===== src/rtl/ex_muldiv.sv =====
// ex_muldiv: iterative RV64M multiply/divide unit in the execute stage.
// Optional `MULDIV_FAST_MUL_EN`: single-cycle multiplier for all multiply ops; divides stay iterative.
module ex_muldiv #(
  parameter int XLEN = 64
) (
  input  logic            clk,
  input  logic            reset,
  input  logic            valid,
  input  logic [2:0]      op,
  input  logic            word,
  input  logic [XLEN-1:0] src1,
  input  logic [XLEN-1:0] src2,
  input  logic            flush,
  input  logic            hold,
  output logic            stall,
  output logic            busy,
  output logic            done,
  output logic [XLEN-1:0] result
);
  localparam int HW = XLEN / 2;
  localparam int CW = $clog2(XLEN);

  typedef enum logic [1:0] {IDLE, RUN, DONE} state_t;

  typedef struct packed {
    logic is_div;
    logic is_rem;
    logic hi_sel;
    logic neg_q;
    logic neg_r;
    logic word;
  } ctl_t;

  state_t          state_q, state_d;
  ctl_t            ctl_d, ctl_q, spec_ctl;
  logic [CW-1:0]   cnt_q;
  logic [XLEN-1:0] hi_q, lo_q, opnd_q;

  // Sign/word fix-up. Multiply: {p_hi,p_lo} is the unsigned product.
  // Divide: p_hi is the remainder magnitude, p_lo the quotient magnitude.
  function automatic logic [XLEN-1:0] fixup(input logic [XLEN-1:0] p_hi,
                                            input logic [XLEN-1:0] p_lo,
                                            input ctl_t c);
    logic [2*XLEN-1:0] prod;
    logic [XLEN-1:0]   v;
    prod = c.neg_q ? -{p_hi, p_lo} : {p_hi, p_lo};
    if (c.is_div) v = c.is_rem ? (c.neg_r ? -p_hi : p_hi) : (c.neg_q ? -p_lo : p_lo);
    else          v = c.hi_sel ? prod[2*XLEN-1:XLEN] : prod[XLEN-1:0];
    return c.word ? {{HW{v[HW-1]}}, v[HW-1:0]} : v;
  endfunction

  // Operand decode at accept
  logic            sgn_a, sgn_b, a_neg, b_neg, div0, ovf, special, fast;
  logic [XLEN-1:0] a_ext, b_ext, a_mag, b_mag, min_val, spec_hi, spec_lo, fast_res;

  always_comb begin
    sgn_a   = op[2] ? ~op[0] : (word | (op[1:0] != 2'b11));
    sgn_b   = op[2] ? ~op[0] : (word | ~op[1]);
    a_ext   = word ? {{HW{sgn_a & src1[HW-1]}}, src1[HW-1:0]} : src1;
    b_ext   = word ? {{HW{sgn_b & src2[HW-1]}}, src2[HW-1:0]} : src2;
    a_neg   = sgn_a & a_ext[XLEN-1];
    b_neg   = sgn_b & b_ext[XLEN-1];
    a_mag   = a_neg ? -a_ext : a_ext;
    b_mag   = b_neg ? -b_ext : b_ext;
    min_val = word ? {{(HW+1){1'b1}}, {(HW-1){1'b0}}} : {1'b1, {(XLEN-1){1'b0}}};
    div0    = op[2] & (b_ext == '0);
    ovf     = op[2] & ~op[0] & (a_ext == min_val) & (&b_ext);
    special = div0 | ovf;
    spec_hi = div0 ? a_ext : '0;
    spec_lo = div0 ? '1 : a_ext;

    ctl_d        = '0;
    ctl_d.is_div = op[2];
    ctl_d.is_rem = op[2] & op[1];
    ctl_d.hi_sel = ~op[2] & ~word & (op[1:0] != 2'b00);
    ctl_d.neg_q  = a_neg ^ b_neg;
    ctl_d.neg_r  = a_neg;
    ctl_d.word   = word;

    // special-case results are already signed values
    spec_ctl       = ctl_d;
    spec_ctl.neg_q = 1'b0;
    spec_ctl.neg_r = 1'b0;
  end

`ifdef MULDIV_FAST_MUL_EN
  logic [2*XLEN-1:0] fast_p;
  assign fast     = ~op[2];
  assign fast_p   = {{XLEN{1'b0}}, a_mag} * {{XLEN{1'b0}}, b_mag};
  assign fast_res = fixup(fast_p[2*XLEN-1:XLEN], fast_p[XLEN-1:0], ctl_d);
`else
  assign fast     = 1'b0;
  assign fast_res = '0;
`endif

  // One iteration: shift-add multiply (shift right) or restoring divide (shift left)
  logic [XLEN:0]   sum;
  logic            ge;
  logic [XLEN-1:0] diff, nxt_hi, nxt_lo, run_res;

  always_comb begin
    sum  = {1'b0, hi_q} + (lo_q[0] ? {1'b0, opnd_q} : '0);
    ge   = {hi_q, lo_q[XLEN-1]} >= {1'b0, opnd_q};
    diff = {hi_q[XLEN-2:0], lo_q[XLEN-1]} - opnd_q;
    if (ctl_q.is_div) begin
      nxt_hi = ge ? diff : {hi_q[XLEN-2:0], lo_q[XLEN-1]};
      nxt_lo = {lo_q[XLEN-2:0], ge};
    end else begin
      nxt_hi = sum[XLEN:1];
      nxt_lo = {sum[0], lo_q[XLEN-1:1]};
    end
  end

  assign run_res = fixup(nxt_hi, nxt_lo, ctl_q);

  always_comb begin
    state_d = state_q;
    case (state_q)
      IDLE:    if (valid) state_d = (special | fast) ? DONE : RUN;
      RUN:     if (cnt_q == '0) state_d = DONE;
      DONE:    if (!hold) state_d = IDLE;
      default: state_d = IDLE;
    endcase
    if (flush) state_d = IDLE;
    stall = valid & (state_q != DONE);
    busy  = (state_q != IDLE);
    done  = (state_q == DONE);
  end

  always_ff @(posedge clk) begin
    if (reset) state_q <= IDLE;
    else       state_q <= state_d;
  end

  // flush leaves result untouched; the rest is reloaded on the next accept
  always_ff @(posedge clk) begin
    if (reset) begin
      hi_q   <= '0;
      lo_q   <= '0;
      opnd_q <= '0;
      ctl_q  <= '0;
      cnt_q  <= '0;
      result <= '0;
    end else if (!flush) begin
      case (state_q)
        IDLE: if (valid) begin
          hi_q   <= '0;
          lo_q   <= op[2] ? a_mag : b_mag;
          opnd_q <= op[2] ? b_mag : a_mag;
          ctl_q  <= ctl_d;
          cnt_q  <= CW'(XLEN - 1);
          if (special)   result <= fixup(spec_hi, spec_lo, spec_ctl);
          else if (fast) result <= fast_res;
        end
        RUN: begin
          hi_q <= nxt_hi;
          lo_q <= nxt_lo;
          if (cnt_q == '0) result <= run_res;
          else             cnt_q  <= cnt_q - CW'(1);
        end
        default: ;
      endcase
    end
  end

endmodule

===== config.mk =====
export PLATFORM = ihp-sg13g2
export DESIGN_NAME = ex_muldiv
export DESIGN_NICKNAME = d
export VERILOG_FILES = /design/src/rtl/ex_muldiv.sv
export SDC_FILE = /design/constraint.sdc
export NUM_CORES = 2
export LEC_CHECK = 0
export BUFFER_PORTS_ARGS = -buffer_cell sg13g2_buf_2
export CAP_MARGIN = 20
export CORE_MARGIN = 22
export CORE_UTILIZATION = 67
export DETAILED_ROUTE_END_ITERATION = 12
export GPL_TIMING_DRIVEN = 0
export PLACE_DENSITY = 0.94
export SLEW_MARGIN = 40
export SYNTH_ARGS = -nofsm -noshare
export SYNTH_HDL_FRONTEND = slang
export SYNTH_SLANG_ARGS = --single-unit

===== constraint.sdc =====
create_clock -name clk -period 5.63 [get_ports clk]
set_clock_uncertainty 0.2 [all_clocks]
set_input_delay 0 -clock clk [delete_from_list [all_inputs] [get_ports clk]]
set_output_delay 0 -clock clk [all_outputs]
set_load 0.03 [all_outputs]

* Word level (Yosys, flattened, before mapping)
Cells that the tools add are included.
** Cells by class
- $add $sub $neg :: 8
- $lt $le $gt $ge :: 1
- Equal/unequal tests :: 10
- Reduce and logical (&&, ||, !) cells :: 13
- Mux-type cells :: 42
- Bitwise logic cells :: 21
** Operators with widths (count)
- 64-bit two-way mux :: 27
- 64-bit one-hot mux with 2 select lines :: 3
- 64-bit negation :: 4
- 128-bit two-way mux :: 1
- 128-bit negation :: 1
- 64-bit by 64-bit adder with 65-bit output :: 1
- 65-bit by 64-bit >= comparator with 1-bit output :: 1
- 64-bit == test :: 1
- 64-bit zero test :: 1
- 64-bit AND reduction :: 1
- 64-bit subtractor :: 1
- 63-bit two-way mux :: 1
- 2-bit inequality test (second input constant) :: 7
- 1-bit bitwise AND :: 12
- 6-bit two-way mux :: 2
- 6-bit one-hot mux with 2 select lines :: 1
- 3-bit AND reduction :: 3
- 2-bit two-way mux :: 4
- 6-bit zero test :: 1
- 2-bit one-hot mux with 3 select lines :: 1
- 2-bit nonzero test :: 3
- 6-bit by 1-bit subtractor with 6-bit output (second input constant) :: 1
- 1-bit inverter :: 5
- 5-bit AND reduction :: 1
- other kinds (8) :: 11
** Storage, ports and cells
- Register bits after elaboration :: 270
- Output and inout bits :: 67

* Depth between registers and ports, before layout
- Depth in word-level cells :: 14
- Mapped depth :: 34

* Worst setup path after synthesis
No wires, ideal clock.
- Path type :: register to register
- From :: register opnd_q[41]
- To :: register result[35]
- Arrival :: 3366 ps
- Setup time :: 119 ps
- Buffers on the path :: 13
- Slack :: 1945 ps
- Data required time :: 5311 ps
- Cell stages (with the launch flop) :: 33
- Path through :: dfrbpq_1 buf_8 nor2b_1 buf_4 nor4_2 and2_1 buf_2 nand2_2 nor4_2 a21o_1 buf_8 a221oi_1 buf_4 buf_16 and3_1 or4_1 buf_2 nor3_2 and3_1 buf_2 nand4_1 buf_4 or3_1 buf_4 a21o_1 a221oi_1 buf_1 inv_1 a21oi_1 buf_4 buf_4 a221oi_1 a21o_1
** On the way
- Word-level cells in the longest chain between the ends :: 10
- Elaborated cells on any way between the ends :: 16
** RTL lines
- from (decl) :: line 37 : logic [XLEN-1:0] hi_q, lo_q, opnd_q;
- from (signal assigned) :: line 149 : opnd_q <= op[2] ? b_mag : a_mag;
- 65-bit by 64-bit >= comparator with 1-bit output * :: line 103 : ge = {hi_q, lo_q[XLEN-1]} >= {1'b0, opnd_q};
- 64-bit two-way mux :: line 106 : nxt_hi = ge ? diff : {hi_q[XLEN-2:0], lo_q[XLEN-1]};
- 64-bit two-way mux :: line 105 : if (ctl_q.is_div) begin
- 128-bit negation or 64-bit negation (tied branches) :: line 46, 47
- 128-bit two-way mux or 64-bit two-way mux (tied branches) :: line 46, 47
- 64-bit two-way mux (on tied branches) :: line 48, 47
- 64-bit two-way mux * :: line 47 : if (c.is_div) v = c.is_rem ? (c.neg_r ? -p_hi : p_hi) : (c.neg_q ? -p_lo : p_lo);
- 64-bit two-way mux * :: line 49 : return c.word ? {{HW{v[HW-1]}}, v[HW-1:0]} : v;
- 64-bit two-way mux * :: line 158 : if (cnt_q == '0) result <= run_res;
- 64-bit one-hot mux with 2 select lines * :: line 145 : case (state_q)
- to (signal assigned) :: line 152 : if (special) result <= fixup(spec_hi, spec_lo, spec_ctl);
- to (signal assigned) :: line 153 : else if (fast) result <= fast_res;
- to (signal assigned) :: line 158
- to (decl) :: line 18 : output logic [XLEN-1:0] result
Mark *: on every way between the ends. The rest lies on a longest branch, timed or not. The select of a mux whose other input is x is not followed.
A chain may end at the register's enable or synchronous reset.

* Worst setup path in the final report
- From :: register ctl_q[5] (netlist bit)
- To :: register result[33]
** On the way
- Word-level cells in the longest chain between the ends :: 8
- Elaborated cells on any way between the ends :: 14
** RTL lines
- from (decl) :: line 35 : ctl_t ctl_d, ctl_q, spec_ctl;
- from (signal assigned) :: line 150 : ctl_q <= ctl_d;
- 64-bit two-way mux :: line 105
- 128-bit negation or 64-bit negation (tied branches) :: line 46, 47
- 128-bit two-way mux or 64-bit two-way mux (tied branches) :: line 46, 47
- 64-bit two-way mux (on tied branches) :: line 48, 47
- 64-bit two-way mux * :: line 47
- 64-bit two-way mux * :: line 49
- 64-bit two-way mux * :: line 158
- 64-bit one-hot mux with 2 select lines * :: line 145
Marked as above.

==> key figures <==
Final layout
  • Fraction of final layout cells sized beyond drive strength 1: 8.69%
  • Total Nets Final: 7660
  • Most frequent cells in the layout: buf_1, nor2_1, o21ai_1
  • Number of filler cells placed in the layout: 4234
  • Leading cell type in the layout, fill and taps excluded: buf_1
  • Signed area change from the synthesized netlist to the final layout: 15.4%
  • Final cell count without fillers: around 7.5k
  • Finished Cell Area: ~0.085 mm^2
  • N_diodes: 0

Pwr
  • Net Sw Frac: about a third
  • Flop pwr share: a little under two fifths
  • Reported net switching power: ~0.0024 W
  • Reported leakage power: 2180 nW
  • Int Pwr: 0.00477 W
  • Power consumption: 0.00719 W
  • Worst voltage drop across the vdd grid: 2840 uV
  • Pwr per Cell Area: 85.1 mW/mm^2
  • Comb power frac: ~34%
  • Clock share of power: 28.1%

Critical path
  • CP max-delay cell: a221oi_1
  • Worst Setup Start Kind: register
  • Most frequent cell on the critical path: buf_4
  • Highest cell delay on the worst timing path: just over 0.5 ns
  • Top fanout value on the critical path: 8
  • Worst Path Required: 5.62 ns
  • CP Data Arrival Time: just under 6 ns
  • Crit-path leading delay family: buffers and inverters
  • Worst Setup End Kind: register
  • Crit Path Class: register to register
  • Buf+Inv Stages, Crit Path: 32

Die
  • Placeable core region: around 0.11 mm^2
  • Vertical die dimension: 375 um
  • Die footprint: ~0.14 mm^2
  • Num rows: 87
  • Die boundary width: 375 um
  • Starting utilization of the core area: 67.4%
  • Well tap count: 0
  • Top-level port count: 204

Yosys
  • Most frequently used flop master after synthesis: dfrbpq_1
  • Gate Count Post-Synth: 6505
  • Post-synthesis cell type with the largest combined area: dfrbpq_1
  • Number of warnings issued by yosys: 1
  • Unique cell type count in the Yosys netlist: 39
  • Area fraction of the dominant cell type after synthesis: 18.1%
  • Post-synthesis sequential area ratio: 18.1%
  • Cell area after synthesis: about 0.073 mm^2
  • Leading cell types by total area after synthesis: dfrbpq_1, o21ai_1, a21oi_1, nor2_1, xnor2_1
  • Count of state elements after synthesis: 270
  • Avg Synthesized Cell Area: 11.3 um^2

CTS
  • TritonCTS clock tree: done
  • Clock-pin transition on the worst setup and hold timing paths: 0.03 ns
  • Inserted Clock Buffers: 43
  • CTS Sinks: 270
  • Buffer type at the clock tree root: buf_16
  • Clk Latency, worst-skew pair: 0.35 ns
  • Maximum level of the CTS H-tree: 3
  • Max Buffers Root-to-Sink: 3

Global routing
  • Number of antenna violations at the first check in global routing: 0
  • GRT Residual Overflow: 0
  • GRT Util Overall: 27.8%
  • Largest net degree at the start of global routing: 9
  • First-pass GRT wire length: approximately 440000 um
  • Number of global-route vias before repair: 53.7k

Job
  • Number of max-cap violations: 0

Detailed routing
  • Number of iterations in the first detailed-routing pass: 13
  • Via count: 63.5k
  • Post-DR wirelength/cell: 43.4 um
  • Aggregate routed wire length: 327000 um
  • Number of nets with antenna violations after detailed routing: 0
  • First DRT Iteration DRCs: 12.3k
  • Remaining DRCs: 37
  • Routed vias/inst: 8.43

STA
  • Final worst setup slack: -0.314 ns
  • RSZ-0062 raised after global routing: true
  • Setup-failing EPs final: 44
  • Pin slew with the least headroom to its limit: 0.771 ns
  • Tightest slew margin relative to the limit: between 60% and 70%
  • Share of the cycle needed by the critical path after routing: 106%
  • Fmax: 168 MHz
  • Final worst path period need: roughly 6 ns
  • Max-fanout violation count: 0
  • Hold violation count in the final report: 0
  • Count of final max-slew check failures: 0

Worst hold path
  • Worst Hold Class: primary input to register

Placed design
  • Worst-case setup slack after placement: -3.79 ns
  • Number of placed instances, taps included: approximately 7.3k
  • Final weighted congestion in routability-driven placement: a little over 0.7
  • Number of input and output port buffers inserted: 123
  • Placed cell area: 0.0795 mm^2
  • DPL Wire Length: 245000 um

Status
  • Failing checks: design-rule violations, negative setup slack
  • Status: finished with violations
[cells by family after synthesis]
group / after synthesis / share of synthesized area [%]
muxes: 130 / 3.22
AOI/OAI and AO/OA: 1812 / 24.8
other: 1 / 0.00991
buffers and inverters: 1101 / 12.1
xor gates and xnor gates: 501 / 9.93
and+or+nand+nor: 2690 / 31.8
DFF: 270 / 18.1
[through the flow]
stage / utilization [%] / hold slack [ns] / TNS (ns)
after floorplan: - / -0.0805 / 0
after global placement: 70.3 / 0.0193 / 0
after detailed placement: 73.2 / 0.0189 / -319.62
after CTS: 77.1 / 0.00415 / 0
after global routing: 77.9 / 0.0292 / -1.38
final: 77.9 / 0.0351 / -5.06
[cells in the mapped netlist (all sizes together) (105+ instances only)]
cell type,n
dfrbpq,270
and2,120
nand2,601
a21oi,635
a21o,141
o21ai,692
inv,188
xnor2,342
nor2b,166
nand3,164
a221oi,161
nor2,794
nor4,105
buf,913
mux2,130
a22oi,183
nand2b,158
xor2,159
nor3,205
[cell type report]
type                            instances  area, um^2  share of cell area (%)
Sequential cell                       270       13200                    15.6
Timing Repair Buffer                  712        6720                    7.95
Inverter                              188        1040                    1.23
Buffer                                905        8050                    9.52
Multi-Input combinational cell       5133       51300                    60.7
Clock buffer                           49        2220                    2.63
Clock inverter                          1        7.26                 0.00858
Tie cell                              270        1960                    2.32
[power by group through the flow]
stage	clock network, W	registers, W	logic (W)
2_1_floorplan	0	0.00274	0.00132
3_3_place_gp	0	0.00274	0.00189
3_5_place_dp	0	0.00275	0.00206
4_1_cts	0.00194	0.00273	0.00214
5_1_grt	0.00204	0.00273	0.00245
6_report	0.00202	0.00273	0.00244
[metal layers]
layer	vias up	global-route usage (%)	wire length (um)
Metal1	24100	-	-
Metal2	27100	55.1	97000
Metal3	9452	39.6	118000
Metal4	2808	19.3	93900
Metal5	-	0.778	17500
[timing repair]
item                                   CTS  global route
hold buffers                            61             0
endpoints found under the hold margin   75             0
gates resized for setup                170           101
pin swaps                               25            52
setup buffers                           32            53
setup endpoints to repair              145            59
[sequential cells by signal (all words and copies together) (netlist names)]
register,cells
lo_q,64
cnt_q,6
ctl_q,6
hi_q,64
state_q,2
opnd_q,64
result,64
[tightest hold or removal path: stages]
cell and delay (ns):
buf_1 0.10, nor2_1 0.06, a22oi_1 0.14, a21oi_1 0.10, o21ai_1 0.08, a21oi_1 0.07
[worst paths after layout]
check	slack, ns	cells past startpoint	to	from
worst max-delay path	-0.31	37	result[33]	ctl_q[5]
worst min-delay path	0.04	6	lo_q[47]	src1[47]
worst min register to register	0.09	2	result[56]	result[56]
worst max register to register	-0.31	37	result[33]	ctl_q[5]
No activity file was read; power rests on OpenSTA's default activity.
